[src/rtl/cpu_pkg.sv]
// Shared RV32I memory-operation types and helpers.
// Imported by execute and by the load/store unit.
package cpu_pkg;

    localparam int XLEN = 32;

    typedef enum logic [2:0] {
        MEM_LB  = 3'b000,
        MEM_LH  = 3'b001,
        MEM_LW  = 3'b010,
        MEM_SB  = 3'b011,
        MEM_LBU = 3'b100,
        MEM_LHU = 3'b101,
        MEM_SH  = 3'b110,
        MEM_SW  = 3'b111
    } mem_op_e;

    typedef enum logic [1:0] {
        SZ_B = 2'd0,
        SZ_H = 2'd1,
        SZ_W = 2'd2
    } mem_size_e;

    function automatic logic is_load(mem_op_e op);
        return (op == MEM_LB) || (op == MEM_LH) || (op == MEM_LW) ||
               (op == MEM_LBU) || (op == MEM_LHU);
    endfunction

    function automatic logic is_store(mem_op_e op);
        return !is_load(op);
    endfunction

    function automatic mem_size_e size(mem_op_e op);
        mem_size_e s;
        unique case (op)
            MEM_LB, MEM_LBU, MEM_SB: s = SZ_B;
            MEM_LH, MEM_LHU, MEM_SH: s = SZ_H;
            default:                 s = SZ_W;
        endcase
        return s;
    endfunction

    function automatic logic is_misaligned(mem_op_e op, logic [1:0] lo);
        logic bad;
        unique case (size(op))
            SZ_H:    bad = lo[0];
            SZ_W:    bad = |lo;
            default: bad = 1'b0;
        endcase
        return bad;
    endfunction

endpackage

[src/rtl/load_store_unit_if.sv]
// Data-memory req/gnt/rvalid bus.
// master = load/store unit, slave = memory.
interface load_store_unit_if;
    import cpu_pkg::*;

    logic            mem_req;
    logic            mem_we;
    logic [XLEN-1:0] mem_addr;
    logic [3:0]      mem_be;
    logic [XLEN-1:0] mem_wdata;
    logic            mem_gnt;
    logic            mem_rvalid;
    logic [XLEN-1:0] mem_rdata;

    modport master (
        output mem_req, mem_we, mem_addr, mem_be, mem_wdata,
        input  mem_gnt, mem_rvalid, mem_rdata
    );

    modport slave (
        input  mem_req, mem_we, mem_addr, mem_be, mem_wdata,
        output mem_gnt, mem_rvalid, mem_rdata
    );

endinterface

[src/rtl/load_store_unit_load_align.sv]
// Byte-lane extraction and sign/zero extension
// of a loaded word.
module load_align
    import cpu_pkg::*;
(
    input  mem_op_e         op,
    input  logic [1:0]      addr,
    input  logic [XLEN-1:0] rdata,
    output logic [XLEN-1:0] data
);

    logic [7:0]  byte_v;
    logic [15:0] half_v;

    assign byte_v = rdata[8*addr +: 8];
    assign half_v = rdata[16*addr[1] +: 16];

    // Select lane and extend according to the load type.
    always_comb begin
        data = rdata;
        unique case (op)
            MEM_LB:  data = {{24{byte_v[7]}}, byte_v};
            MEM_LBU: data = {24'b0, byte_v};
            MEM_LH:  data = {{16{half_v[15]}}, half_v};
            MEM_LHU: data = {16'b0, half_v};
            default: data = rdata;
        endcase
    end

endmodule

[src/rtl/load_store_unit.sv]
// Memory stage: performs one load or store per
// transaction over the req/gnt/rvalid bus.
module load_store_unit
    import cpu_pkg::*;
(
    input  logic            clk,
    input  logic            rst_n,
    input  logic            ex_valid,
    output logic            ex_ready,
    input  mem_op_e         ex_op,
    input  logic [XLEN-1:0] ex_addr,
    input  logic [XLEN-1:0] ex_wdata,
    input  logic [4:0]      ex_rd,
    load_store_unit_if.master bus,
    output logic            wb_valid,
    output logic [4:0]      wb_rd,
    output logic [XLEN-1:0] wb_data,
    output logic            st_done,
    output logic            misaligned,
    output logic [XLEN-1:0] misaligned_addr
);

    typedef enum logic [1:0] {
        IDLE   = 2'd0,
        REQ    = 2'd1,
        WAIT_R = 2'd2,
        DONE   = 2'd3
    } state_e;

    state_e          state, state_n;
    mem_op_e         op_q;
    logic [XLEN-1:0] addr_q;
    logic [XLEN-1:0] wdata_q;
    logic [4:0]      rd_q;
    logic [XLEN-1:0] ld_data_q;
    logic            mis_q;
    logic            take;
    logic            bad;
    logic [XLEN-1:0] aligned;
    logic [3:0]      be;
    logic [XLEN-1:0] lane_wdata;

    assign take = ex_valid && ex_ready;
    assign bad  = is_misaligned(ex_op, ex_addr[1:0]);

    load_align u_align (
        .op    (op_q),
        .addr  (addr_q[1:0]),
        .rdata (bus.mem_rdata),
        .data  (aligned)
    );

    // State register.
    always_ff @(posedge clk) begin
        if (!rst_n) state <= IDLE;
        else        state <= state_n;
    end

    // Next state; misaligned requests never leave IDLE.
    always_comb begin
        state_n = state;
        unique case (state)
            IDLE:   if (take && !bad) state_n = REQ;
            REQ:    if (bus.mem_gnt)
                        state_n = is_store(op_q) ? DONE : WAIT_R;
            WAIT_R: if (bus.mem_rvalid) state_n = DONE;
            DONE:   state_n = IDLE;
            default: state_n = IDLE;
        endcase
    end

    // Store byte enables and lane-replicated data.
    always_comb begin
        be         = 4'b1111;
        lane_wdata = wdata_q;
        unique case (op_q)
            MEM_SB: begin
                be         = 4'b0001 << addr_q[1:0];
                lane_wdata = {4{wdata_q[7:0]}};
            end
            MEM_SH: begin
                be         = addr_q[1] ? 4'b1100 : 4'b0011;
                lane_wdata = {2{wdata_q[15:0]}};
            end
            default: begin
                be         = 4'b1111;
                lane_wdata = wdata_q;
            end
        endcase
    end

    // Bus and pipeline outputs decoded from state.
    always_comb begin
        ex_ready      = (state == IDLE);
        bus.mem_req   = (state == REQ);
        bus.mem_we    = (state == REQ) && is_store(op_q);
        bus.mem_be    = (state == REQ) ? be : 4'b0000;
        bus.mem_addr  = {addr_q[XLEN-1:2], 2'b00};
        bus.mem_wdata = lane_wdata;
        wb_valid      = (state == DONE) && is_load(op_q);
        st_done       = (state == DONE) && is_store(op_q);
        wb_rd         = rd_q;
        wb_data       = ld_data_q;
        misaligned    = mis_q;
        misaligned_addr = addr_q;
    end

    // Latch the transaction and capture load data.
    always_ff @(posedge clk) begin
        if (!rst_n) begin
            op_q      <= MEM_LB;
            addr_q    <= '0;
            wdata_q   <= '0;
            rd_q      <= '0;
            ld_data_q <= '0;
            mis_q     <= 1'b0;
        end else begin
            mis_q <= take && bad;
            if (take) begin
                op_q    <= ex_op;
                addr_q  <= ex_addr;
                wdata_q <= ex_wdata;
                rd_q    <= ex_rd;
            end
            if (state == WAIT_R && bus.mem_rvalid)
                ld_data_q <= aligned;
        end
    end

endmodule

[src/flat_wrapper.sv]
// flat-port wrapper written by rule: the top's interface ports become plain ports
module load_store_unit_flat import cpu_pkg::*;
  (clk, rst_n, ex_valid, ex_ready, ex_op, ex_addr, ex_wdata, ex_rd, wb_valid, wb_rd, wb_data, st_done, misaligned, misaligned_addr, bus_mem_req, bus_mem_we, bus_mem_addr, bus_mem_be, bus_mem_wdata, bus_mem_gnt, bus_mem_rvalid, bus_mem_rdata);
  load_store_unit_if bus_i ();
  input  logic clk;
  input  logic rst_n;
  input  logic ex_valid;
  output logic ex_ready;
  input  mem_op_e ex_op;
  input  logic [XLEN-1:0] ex_addr;
  input  logic [XLEN-1:0] ex_wdata;
  input  logic [4:0] ex_rd;
  output logic wb_valid;
  output logic [4:0] wb_rd;
  output logic [XLEN-1:0] wb_data;
  output logic st_done;
  output logic misaligned;
  output logic [XLEN-1:0] misaligned_addr;
  output wire logic [$bits(bus_i.mem_req)-1:0] bus_mem_req;
  output wire logic [$bits(bus_i.mem_we)-1:0] bus_mem_we;
  output wire logic [$bits(bus_i.mem_addr)-1:0] bus_mem_addr;
  output wire logic [$bits(bus_i.mem_be)-1:0] bus_mem_be;
  output wire logic [$bits(bus_i.mem_wdata)-1:0] bus_mem_wdata;
  input wire logic [$bits(bus_i.mem_gnt)-1:0] bus_mem_gnt;
  input wire logic [$bits(bus_i.mem_rvalid)-1:0] bus_mem_rvalid;
  input wire logic [$bits(bus_i.mem_rdata)-1:0] bus_mem_rdata;
  assign bus_mem_req = bus_i.mem_req;
  assign bus_mem_we = bus_i.mem_we;
  assign bus_mem_addr = bus_i.mem_addr;
  assign bus_mem_be = bus_i.mem_be;
  assign bus_mem_wdata = bus_i.mem_wdata;
  assign bus_i.mem_gnt = bus_mem_gnt;
  assign bus_i.mem_rvalid = bus_mem_rvalid;
  assign bus_i.mem_rdata = bus_mem_rdata;
  load_store_unit u_core (.clk(clk), .rst_n(rst_n), .ex_valid(ex_valid), .ex_ready(ex_ready), .ex_op(ex_op), .ex_addr(ex_addr), .ex_wdata(ex_wdata), .ex_rd(ex_rd), .bus(bus_i), .wb_valid(wb_valid), .wb_rd(wb_rd), .wb_data(wb_data), .st_done(st_done), .misaligned(misaligned), .misaligned_addr(misaligned_addr));
endmodule
[config.mk]
export PLATFORM = asap7
export DESIGN_NAME = load_store_unit_flat
export DESIGN_NICKNAME = d
export VERILOG_FILES = /design/src/rtl/cpu_pkg.sv /design/src/rtl/load_store_unit_if.sv /design/src/rtl/load_store_unit_load_align.sv /design/src/rtl/load_store_unit.sv /design/src/flat_wrapper.sv
export SDC_FILE = /design/constraint.sdc
export NUM_CORES = 1
export LEC_CHECK = 0
export BUFFER_PORTS_ARGS = -buffer_cell BUFx4_ASAP7_75t_R
export CAP_MARGIN = 40
export CORE_MARGIN = 1.5
export CORE_UTILIZATION = 51
export CORNER = BC
export CTS_CLUSTER_SIZE = 30
export DETAILED_ROUTE_END_ITERATION = 8
export PLACE_DENSITY = 0.83
export SYNTH_ARGS = -nofsm -noshare
export SYNTH_HDL_FRONTEND = slang
export SYNTH_SLANG_ARGS = --single-unit
[constraint.sdc]
# times in ps, capacitances in fF
create_clock -name clk -period 214 [get_ports clk]
set_input_delay 21.4 -clock clk [delete_from_list [all_inputs] [get_ports clk]]
set_output_delay 21.4 -clock clk [all_outputs]
set_load 5 [all_outputs]
Word-level counts from Yosys, hierarchy flattened:

Cells that the tools add are included.

* flip-flop bits (word level): 107
* bits of input ports: 109
* output and inout bits: 143

* equality and inequality tests: 19
* shifts and indexed selects: 3
* multiplexer cells: 12
* reductions and logical operators: 20

Operators with widths (count)
* $pmux W32 S4: 1
* $pmux W32 S2: 1
* $shiftx A32 B6 Y16: 1
* $shiftx A32 B6 Y8: 1
* $eq A3 B3 Y1 const B: 6
* $eq A3 B2 Y1 const B: 3
* $mux W4: 2
* $pmux W2 S4: 1
* $pmux W4 S2: 1
* $logic_and A1 B1 Y1: 7
* $eq A2 B2 Y1 const B: 3
* $eq A3 B1 Y1 const B: 2
* $logic_not A3 Y1: 2
* $mux W2: 3
* $reduce_or A3 Y1: 2
* $eq A2 B1 Y1 const B: 2
* $logic_or A1 B1 Y1: 4
* $ne A2 B2 Y1 const B: 2
* $pmux W2 S2: 1
* $shl A1 B2 Y4 const A: 1
* $reduce_and A3 Y1: 1
* $logic_not A1 Y1: 2
* $logic_not A2 Y1: 1
* $ne A2 B1 Y1 const B: 1
* other kinds (3): 3

Depth between registers and ports, before layout:

Gate-level depths: netlist (run 1).

* word-level depth: 9
* gate-level depth with buffers: 8

Modules after synthesis:

Synthesis (run 1) repeated with hierarchy kept, for this count alone.

* cells, all modules: 677
* area, all modules: 83.048 um^2

By module, submodules not included
* load_store_unit: times used 1, cells an instance 584, area an instance 73.017 um^2
* load_align: times used 1, cells an instance 93, area an instance 10.031 um^2

Worst setup path before layout (run 1):

Ideal clock, no wire load.

* kind: register -> output
* from: register u_core.op_q[0]
* to: output bus_mem_wdata[16]
* arrival: 171.2 ps
* setup slack: 21.4 ps
* cell stages (with the launch flop): 9
* path buffers: 4
* cell sequence: DFFHQNx1 BUFx4f INVx3 OR3x1 BUFx3 AND2x2 BUFx6f BUFx6f OA21x2

* cells in the longest elaborated chain, start to end: 2

Ends and longest elaborated chain
* from (decl): line load_store_unit.sv:31 `mem_op_e op_q;`
* from (signal assigned): line load_store_unit.sv:120 `op_q <= ex_op;`
* $eq A3 B3 Y1 or $eq A3 B2 Y1 (tied branches): line load_store_unit.sv:76 `unique case (op_q)`
* $pmux W32 S2 *: line load_store_unit.sv:76
* to (decl): line flat_wrapper.sv:23 `output wire logic [$bits(bus_i.mem_wdata)-1:0] bus_mem_wdata;`

Mark *: on every way between the ends. The rest lies on a longest branch, timed or not.

Final worst setup path (run 1):

* from: register u_core.op_q[0]
* to: output bus_mem_wdata[17]

Same word-level chain as after synthesis.

==> reports/results.ini, run 1 <==
[status]
status = finished with violations
violations = negative setup slack

[timing]
worstMarginPinSlew_ps = 118.9
worst_slack_ps = -18.94
drv_slew = 0
relSlewSlack = 0.6285
finalClockSkew_ps = 2.845
setup_viol = 30
rsz0062_at_grt = yes
min_period_ps = 232.9
timing.final.crit_share = 1.088
max_freq_ghz = 4.293
final-hold-violation-count = 0

[layout]
multiInputGateArea_sq_um = 39.75
final_cell_mix = BUFx4, DFFHQNx1, BUFx2
nNetsFinal = 1043
drive_gt1_frac = 0.5879
final_core_util = 0.7468
final_common_cell = BUFx4
num_antenna_cells = 0
syn2layout_area_growth_pct = 43.80
fillers = 711
register_area_sq_um = 31.23

[synthesis]
syn_inst = 643
synth_area_sq_um = 81.15
synth_cell_type_count = 27
seq_area_frac_synth = 0.3845
ys_seq_elements = 107
yosys_warnings = 1
syn_avg_cell_area_sq_um = 0.1262

[worst_setup_path]
cpMaxStageDelayCell = DFFHQNx2
crit_top_cell = BUFx6f
timing.rr.end = u_core.wb_data[24]
cp_data_arrival_time_ps = 212
rrSetupSlack_ps = 24
path_buf_inv = 2
cp_data_required_time_ps = 193
crit_family = simple AND/OR/NAND/NOR gates
rr_startpoint = u_core.misaligned_addr[1]
r2r_cells = 7
criticalPathCategory = flop to output pin
crit_path_end_kind = output pin
critical_path.max_stage_delay_ps = 52
cp_max_fo = 5
cp_cell_sequence = NOR2x1 > NAND2x2 > BUFx6f > AND2x4 > NAND2x1 > OA21x2 > BUFx6f
cp-start-kind = flop

[cts]
tritoncts = done
path_clk_slew_ps = 23
cts_buffer_depth = 2
root_buffer = BUFx4
clock_latency_ps = 50
cts_buffers = 9
h-tree-depth = 3
cts_sinks = 107

[detailed_routing]
final_antenna_net_count = 0
first_pass_iters = 4
vias = 7378
vias_per_cell = 7.156
drtIter0Drc = 190
wire_per_inst_um = 2.332
wirelength_mm = 2.404
drc = 0

[floorplanning]
die_y_um = 15.61
row_count = 46
die_w_um = 15.61
io_pins = 252
core-area_sq_um = 156.3
initial_core_util = 0.5193
dieArea_sq_um = 243.8

[placement]
dp_hpwl_mm = 1.781
portBuffers = 249
gp_congestion = 0.5815

[global_route]
grt_pass1_vias = 6952
grt_pass1_wl_mm = 3.646
grt_usage = 0.1158
grt_start_max_net_pins = 58
overflow = 0

[pwr]
leakage_uw = 0.07624
p_total_uw = 2365
ir_worst_vdd_mv = 6.271
powerDensity_mw_per_mm2 = 20260

[worst_hold_path]
min_to = u_core.wb_data[8]
whs_path_depth = 4
hp-class = input port to flop
min_from = bus_mem_rdata[8]

[job]
maxCapViolations = 0

## layer usage
layer | part of all wire | wire length (um) | vias to the layer above | GRT usage
M5 | 0.081 | 194 | 2 | 0.05994
M2 | 0.33 | 795 | 3805 | 0.2367
M3 | 0.47 | 1127 | 626 | 0.2293
M4 | 0.12 | 286 | 189 | 0.04105
M7 | 0 | 0 | - | 0
M1 | - | - | 2756 | -
M6 | 0 | 0 | 0 | 0
## worst max path at each step
stage                     cells after the start            from  slack (ps)                end
after floorplan                               8  u_core.op_q[0]          21  bus_mem_wdata[16]
after global placement                        6  u_core.op_q[0]          15      bus_mem_be[1]
after detailed placement                      6  u_core.op_q[0]          13      bus_mem_be[2]
after CTS                                     7  u_core.op_q[0]         -18  bus_mem_wdata[22]
after global routing                          7  u_core.op_q[0]         -26  bus_mem_wdata[22]
final                                         7  u_core.op_q[0]         -19  bus_mem_wdata[17]
## per-stage QoR
step | worst slack (ps) | hold slack [ps] | TNS, ps | instance area (sq um) | instances
6_report | -18.94 | 4.322 | -406.1 | 116.7 | 1031
5_1_grt | -25.88 | 2.016 | -620.2 | 116.7 | 1031
4_1_cts | -18.37 | 1.590 | -446.4 | 116.0 | 1026
3_5_place_dp | 12.80 | 42.12 | 0 | 104.2 | 911
3_3_place_gp | 15.04 | 42.46 | 0 | 104.2 | 911
2_1_floorplan | 21.43 | 27.52 | 0 | 81.20 | 644
## flip-flops by register name, indices dropped and copies added (netlist names)
signal / cells
u_core.wdata_q: 32
u_core.wb_rd: 5
u_core.misaligned: 1
u_core.wb_data: 32
u_core.misaligned_addr: 32
u_core.op_q: 3
u_core.state: 2
## area by class of cell
cell class | count | area share
multi-input combinational | 357 | 0.3406
clock inverter | 2 | 0.001499
inverter | 89 | 0.03411
sequential | 107 | 0.2676
tie | 2 | 0.0007496
timing repair buffer | 368 | 0.3113
tap | 92 | 0.02299
clock buffer | 14 | 0.02111
## cell usage after synthesis
library cell    n  area [sq um]
AND3x1          6        0.5249
AOI21x1        11         1.283
AOI211x1        1        0.1750
BUFx4f          1        0.1166
AO222x2         7         1.225
TIELOx1         1       0.04374
AO221x1         1        0.1458
AO22x1          8         1.050
INVx3           1       0.07290
OAI21x1        11         1.283
NOR2x1          2        0.1750
INVx1          85         3.718
AND2x2         16         1.400
DFFHQNx1      107         31.20
AOI221x1       24         4.899
OA22x2          8         1.166
NOR3x1          1        0.1604
OR3x4           1        0.1312
OA21x2         46         4.695
BUFx3           6        0.5249
INVx2           3        0.1750
BUFx2          83         6.051
BUFx6f          3        0.4374
OA211x2        73         8.515
AO21x1         61         5.336
NAND2x1        73         6.386
OR3x1           3        0.2624
## report_power, final
group | switching (uW) | total, uW | internal (uW)
Sequential | 40.7 | 878 | 838
Clock | 264 | 580 | 316
Combinational | 446 | 907 | 460
Total | 751 | 2360 | 1610
## worst min-delay path, cell delays in order
cell and delay (ps):
BUFx4 16, NAND2x1 7, OA21x2 13, AOI221x1 10
## logic make-up (layout without fill, tap and decap cells)
group | Yosys count | count (layout) | share of synthesized area
buffers and inverters | 182 | 473 | 0.1367
AO/OA/AOI/OAI | 251 | 251 | 0.3669
other | 1 | 2 | 0.0005390
AND/OR/NAND/NOR | 102 | 106 | 0.1114
flip-flops | 107 | 107 | 0.3845
## repair_timing
action | in CTS | in global routing
pin swaps | 10 | 3
hold buffers | 88 | 1
gates resized for setup | 62 | 12
cloned | 6 | 0
endpoints found under the setup margin | 31 | 33
endpoints found under the hold margin | 89 | 1
setup buffers | 6 | 4
Power figures use the tool's default switching activity.
==> run 2: changes to the inputs <==
- REMOVE_ABC_BUFFERS: not set -> 1
==> run 2 against run 1 <==
Effect of this change: the flow still finishes with violations (negative setup slack); design area up 1.5%; utilization up 1.1 points; via count up 1.5%; critical endpoint is now bus_mem_wdata[22]; global-route usage up 0.64 points; sequential cell count unchanged; sequential power about the same; combinational power up 3.1%; worst setup slack worse by 3.2 ps.
==> reports/results.ini, run 2 (synthesis results as in run 1) <==
[status]
status = finished with violations  ; unchanged
violations = negative setup slack  ; unchanged

[cts]
cts_buffers = 9  ; unchanged
cts_buffer_depth = 2  ; unchanged
h-tree-depth = 3  ; unchanged
clock_latency_ps = 51  ; was 50 ps
root_buffer = BUFx4  ; unchanged
cts_sinks = 107  ; unchanged
tritoncts = done  ; unchanged
path_clk_slew_ps = 24  ; was 23 ps

[worst_setup_path]
cp_cell_sequence = INVx3 > OR3x1 > AND2x4 > BUFx6f > NAND2x1 > OA21x2 > BUFx6f  ; was NOR2x1 > NAND2x2 > BUFx6f > AND2x4 > NAND2x1 > OA21x2 > BUFx6f
crit_top_cell = BUFx6f  ; unchanged
critical_path.max_stage_delay_ps = 50  ; was 52 ps
cpMaxStageDelayCell = DFFHQNx1  ; was DFFHQNx2
path_buf_inv = 3  ; was 2
crit_family = simple AND/OR/NAND/NOR gates  ; unchanged
cp_data_arrival_time_ps = 215  ; was 212 ps
cp-start-kind = flop  ; unchanged
cp_data_required_time_ps = 193  ; about the same
cp_max_fo = 7  ; was 5
criticalPathCategory = flop to output pin  ; unchanged
crit_path_end_kind = output pin  ; unchanged

[floorplanning]
row_count = 46  ; unchanged
dieArea_sq_um = 243.8  ; unchanged
initial_core_util = 0.5193  ; unchanged
die_y_um = 15.61  ; unchanged
io_pins = 252  ; unchanged
die_w_um = 15.61  ; unchanged
core-area_sq_um = 156.3  ; unchanged

[detailed_routing]
wl_m3_mm = 1.193  ; was 1.127 mm
vias = 7491  ; was 7378
vias_per_cell = 7.175  ; was 7.156
wl_m4_um = 381  ; was 286 um
drtIter0Drc = 189  ; was 190
wirelength_mm = 2.515  ; was 2.404 mm
first_pass_iters = 6  ; was 4
drc = 0  ; unchanged
top_layer_used = M5
wire_per_inst_um = 2.409  ; was 2.332 um
final_antenna_net_count = 0  ; unchanged
drt-m2-wl_um = 825  ; was 795 um

[placement]
portBuffers = 249  ; unchanged
dp.cells = 920  ; was 911
dpl_cell_area_sq_um = 105.0  ; was 104.2 sq um
gp_congestion = 0.5950  ; was 0.5815
dp_hpwl_mm = 1.795  ; was 1.781 mm

[pwr]
switching_share = 0.3319  ; was 0.3175
leakage_uw = 0.07890  ; was 0.07624 uW
ir_worst_vdd_mv = 6.308  ; was 6.271 mV
power.net_switching_uw = 774.2  ; was 750.8 uW
clockPowerShare = 0.222  ; was 0.245
powerDensity_mw_per_mm2 = 19680  ; was 20260 mW/mm^2
power.share.sequential = 0.377  ; was 0.371
pwr-share-comb = 0.401  ; was 0.383
intPower_uw = 1558  ; was 1614 uW

[timing]
timing.final.crit_share = 1.103  ; was 1.088
min_period_ps = 236.1  ; was 232.9 ps
drv_slew = 0  ; unchanged
setup_viol = 28  ; was 30
rsz0062_at_grt = yes  ; unchanged
finalClockSkew_ps = 3.627  ; was 2.845 ps
worstMarginPinSlew_ps = 82.78  ; was 118.9 ps
max_freq_ghz = 4.236  ; was 4.293 GHz
final-hold-violation-count = 0  ; unchanged
worst_slack_ps = -22.09  ; was -18.94 ps
relSlewSlack = 0.7413  ; was 0.6285
fin_setup_tns_ps = -473.2  ; was -406.1 ps

[global_route]
grt_usage = 0.1222  ; was 0.1158
grt_pass1_vias = 7145  ; was 6952
grt_start_max_net_pins = 50  ; was 58
overflow = 0  ; unchanged
grt_pass1_wl_mm = 3.854  ; was 3.646 mm

[layout]
nNetsFinal = 1056  ; was 1043
num_antenna_cells = 0  ; unchanged
final_cell_mix = BUFx4, DFFHQNx1, BUFx2  ; unchanged
final_common_cell = BUFx4  ; unchanged
drive_gt1_frac = 0.5966  ; was 0.5879
syn2layout_area_growth_pct = 46.01  ; was 43.80%
final_cells = 1044  ; was 1031
stdcell_area_sq_um = 118.5  ; was 116.7 sq um

[job]
maxCapViolations = 0  ; unchanged

[worst_hold_path]
hp-class = input port to flop  ; unchanged

-- run 2: path summary, 6_finish.rpt --
check	to	cells past startpoint	slack [ps]	start
hold reg to reg	u_core.wb_data[9]	1	43	u_core.wb_data[9]
hold / removal	u_core.wb_data[14]	4	3	bus_mem_rdata[14]
setup reg to reg	u_core.wb_data[27]	8	16	u_core.misaligned_addr[1]
setup / recovery	bus_mem_wdata[22]	7	-22	u_core.op_q[0]
-- run 2: power by group through the flow --
stage | registers (uW) | clock network, uW | logic [uW]
4_1_cts | 877 | 519 | 922
6_report | 879 | 518 | 935
3_5_place_dp | 907 | 0 | 830
3_3_place_gp | 907 | 0 | 822
5_1_grt | 883 | 538 | 962
2_1_floorplan | 909 | 0 | 517
-- run 2: metrics by stage --
step	hold slack, ps	total power [uW]	worst slack, ps	util
5_1_grt	0.5621	2382	-29.12	0.7583
3_3_place_gp	42.13	1729	22.46	0.6717
4_1_cts	1.272	2318	-19.91	0.7528
2_1_floorplan	21.63	1425	-176.1	-
6_report	3.396	2332	-22.09	0.7583
3_5_place_dp	41.89	1737	18.60	0.6717
-- run 2: layout make-up --
| class | instances | area (sq um) |
|---|---|---|
| timing repair buffer | 385 | 38.67 |
| tap | 92 | 2.683 |
| clock inverter | 4 | 0.6269 |
| multi-input combinational | 353 | 39.41 |
| fill | 654 | 37.78 |
| clock buffer | 12 | 1.823 |
| inverter | 89 | 3.966 |
| tie | 2 | 0.08748 |
| sequential | 107 | 31.23 |
-- run 2: worst min-delay path, cell delays in order --
cell and delay [ps]:
BUFx4 16, NAND2x1 7, OA21x2 13, AOI221x1 10
-- run 2: timing repair --
item	CTS	global route
pin swaps	9	15
setup endpoints to repair	32	32
resized for setup	89	9
hold buffers	88	1
hold endpoints to repair	89	1
setup buffers	13	4
cloned	2	1
-- run 2: layer usage --
layer	vias up	track usage
M1	2778	-
M2	3959	0.2479
M3	640	0.2460
M4	114	0.06510
M5	0	0.03719
M6	0	0
M7	-	0
==> run 3: changes to the inputs <==
- MAX_ROUTING_LAYER: not set -> M5
==> run 3 against run 2 <==
Effect of this change: the flow still finishes with violations (negative setup slack); utilization grew 0.27 points; power is essentially flat; critical path depth is the same; die area is the same; largest power group unchanged.
==> reports/results.ini, run 3 (synthesis results as in run 1) <==
[status]
status = finished with violations  ; unchanged
violations = negative setup slack  ; unchanged

[timing]
drv_slew = 0  ; unchanged
setup_viol = 28  ; unchanged
relSlewSlack = 0.7639  ; was 0.7413
max_freq_ghz = 4.133  ; was 4.236 GHz
timing.final.crit_share = 1.131  ; was 1.103
min_period_ps = 242.0  ; was 236.1 ps
finalClockSkew_ps = 5.792  ; was 3.627 ps
worst_slack_ps = -27.97  ; was -22.09 ps
worstMarginPinSlew_ps = 75.54  ; was 82.78 ps
rsz0062_at_grt = yes  ; unchanged
final-hold-violation-count = 0  ; unchanged

[floorplanning]
row_count = 46  ; unchanged
die_y_um = 15.61  ; unchanged
initial_core_util = 0.5193  ; unchanged
die_w_um = 15.61  ; unchanged
core-area_sq_um = 156.3  ; unchanged
io_pins = 252  ; unchanged
dieArea_sq_um = 243.8  ; unchanged

[worst_setup_path]
rr_startpoint = u_core.misaligned_addr[1]  ; unchanged
cp_data_required_time_ps = 193  ; about the same
timing.rr.end = u_core.wb_data[27]  ; unchanged
cp_data_arrival_time_ps = 221  ; was 215 ps
crit_path_end_kind = output pin  ; unchanged
cp_cell_sequence = NOR2x1 > NAND2x2 > BUFx6f > NAND2x2 > BUFx6f > OAI21x1 > BUFx6f  ; was INVx3 > OR3x1 > AND2x4 > BUFx6f > NAND2x1 > OA21x2 > BUFx6f
cpMaxStageDelayCell = DFFHQNx2  ; was DFFHQNx1
critical_path.max_stage_delay_ps = 53  ; was 50 ps
cp-start-kind = flop  ; unchanged
rrSetupSlack_ps = 15  ; was 16 ps
crit_top_cell = BUFx6f  ; unchanged
criticalPathCategory = flop to output pin  ; unchanged
r2r_cells = 8  ; unchanged
cp_max_fo = 8  ; was 7

[cts]
cts_sinks = 107  ; unchanged
path_clk_slew_ps = 30  ; was 24 ps
tritoncts = done  ; unchanged
root_buffer = BUFx4  ; unchanged
cts_buffer_depth = 2  ; unchanged
cts_buffers = 9  ; unchanged
clock_latency_ps = 53  ; was 51 ps
h-tree-depth = 3  ; unchanged

[detailed_routing]
first_pass_iters = 4  ; was 6
drc = 0  ; unchanged
final_antenna_net_count = 0  ; unchanged
wire_per_inst_um = 2.389  ; was 2.409 um
vias = 7492  ; was 7491
wirelength_mm = 2.504  ; was 2.515 mm
drtIter0Drc = 181  ; was 189
vias_per_cell = 7.149  ; was 7.175

[pwr]
powerDensity_mw_per_mm2 = 19600  ; was 19680 mW/mm^2
p_total_uw = 2331  ; was 2332 uW
ir_worst_vdd_mv = 5.993  ; was 6.308 mV
leakage_uw = 0.07829  ; was 0.07890 uW

[placement]
portBuffers = 249  ; unchanged
gp_congestion = 0.6582  ; was 0.5950
dpl_cell_area_sq_um = 105.0  ; unchanged
dp.cells = 920  ; unchanged
dp_hpwl_mm = 1.800  ; was 1.795 mm

[global_route]
grt_usage = 0.1550  ; was 0.1222
grt_pass1_vias = 7029  ; was 7145
overflow = 0  ; unchanged
grt_start_max_net_pins = 50  ; unchanged
grt_pass1_wl_mm = 3.730  ; was 3.854 mm

[layout]
num_antenna_cells = 0  ; unchanged
drive_gt1_frac = 0.5973  ; was 0.5966
nNetsFinal = 1060  ; was 1056
final_core_util = 0.7610  ; was 0.7583
syn2layout_area_growth_pct = 46.53  ; was 46.01%
final_cell_mix = BUFx4, DFFHQNx1, BUFx2  ; unchanged
fillers = 653  ; was 654
final_cells = 1048  ; was 1044
final_common_cell = BUFx4  ; unchanged
stdcell_area_sq_um = 118.9  ; was 118.5 sq um

[job]
maxCapViolations = 0  ; unchanged

[worst_hold_path]
min_to = u_core.wb_data[14]  ; unchanged
hp-class = input port to flop  ; unchanged
min_from = bus_mem_rdata[14]  ; unchanged
whs_path_depth = 4  ; unchanged

## run 3: what timing repair did
item | CTS | global route
setup endpoints to repair | 32 | 32
setup buffers | 8 | 11
pin swaps | 7 | 3
gates resized for setup | 82 | 9
hold endpoints to repair | 90 | 1
hold buffers | 89 | 1
cloned | 2 | 1
## run 3: area by class of cell
| type | count | area, sq um | share of cell area |
|---|---|---|---|
| Clock buffer | 10 | 1.356 | 0.01140 |
| Clock inverter | 6 | 1.575 | 0.01324 |
| Inverter | 89 | 3.966 | 0.03335 |
| Multi-Input combinational cell | 353 | 39.29 | 0.3304 |
| Sequential cell | 107 | 31.24 | 0.2628 |
| Tap cell | 92 | 2.683 | 0.02256 |
| Tie cell | 2 | 0.08748 | 0.0007357 |
| Timing Repair Buffer | 389 | 38.71 | 0.3255 |
## run 3: report_power, final
group	switching, uW	total [uW]	leakage [uW]	internal, uW
Clock	315	514	0.00187	200
Sequential	41.5	880	0.0174	838
Combinational	457	936	0.0590	480
## run 3: through the flow
stage	setup TNS [ps]	hold slack, ps	setup slack, ps
after floorplan	-14967	21.63	-176.1
after global placement	0	42.14	22.40
after detailed placement	0	41.85	18.72
after CTS	-519.4	0.6114	-22.87
after global routing	-725.8	0.4497	-32.96
final	-594.7	1.954	-27.97
## run 3: layer usage
layer	track usage	up-vias	wire length [um]
M7	-	-	0
M3	0.2325	655	1162
M5	0.04400	0	131
M6	-	0	0
M4	0.05115	127	345
M1	-	2786	-
M2	0.2552	3924	865
## run 3: critical path, delay by kind of cell, from the launching register on
kind,cells,cell delay [ps]
buffers and inverters,3,51
and+or+nand+nor,3,43
AOI/OAI and AO/OA,1,14
DFF,1,53
## run 3: how the worst max path moves through the flow
stage,endpoint,from
global placement,bus_mem_wdata[24],u_core.op_q[0]
floorplan,u_core.misaligned_addr[0],u_core.state[1]
detailed placement,u_core.wb_data[28],u_core.misaligned_addr[1]
finish,bus_mem_wdata[24],u_core.op_q[0]
global route,bus_mem_wdata[20],u_core.op_q[0]
CTS,bus_mem_wdata[19],u_core.op_q[0]
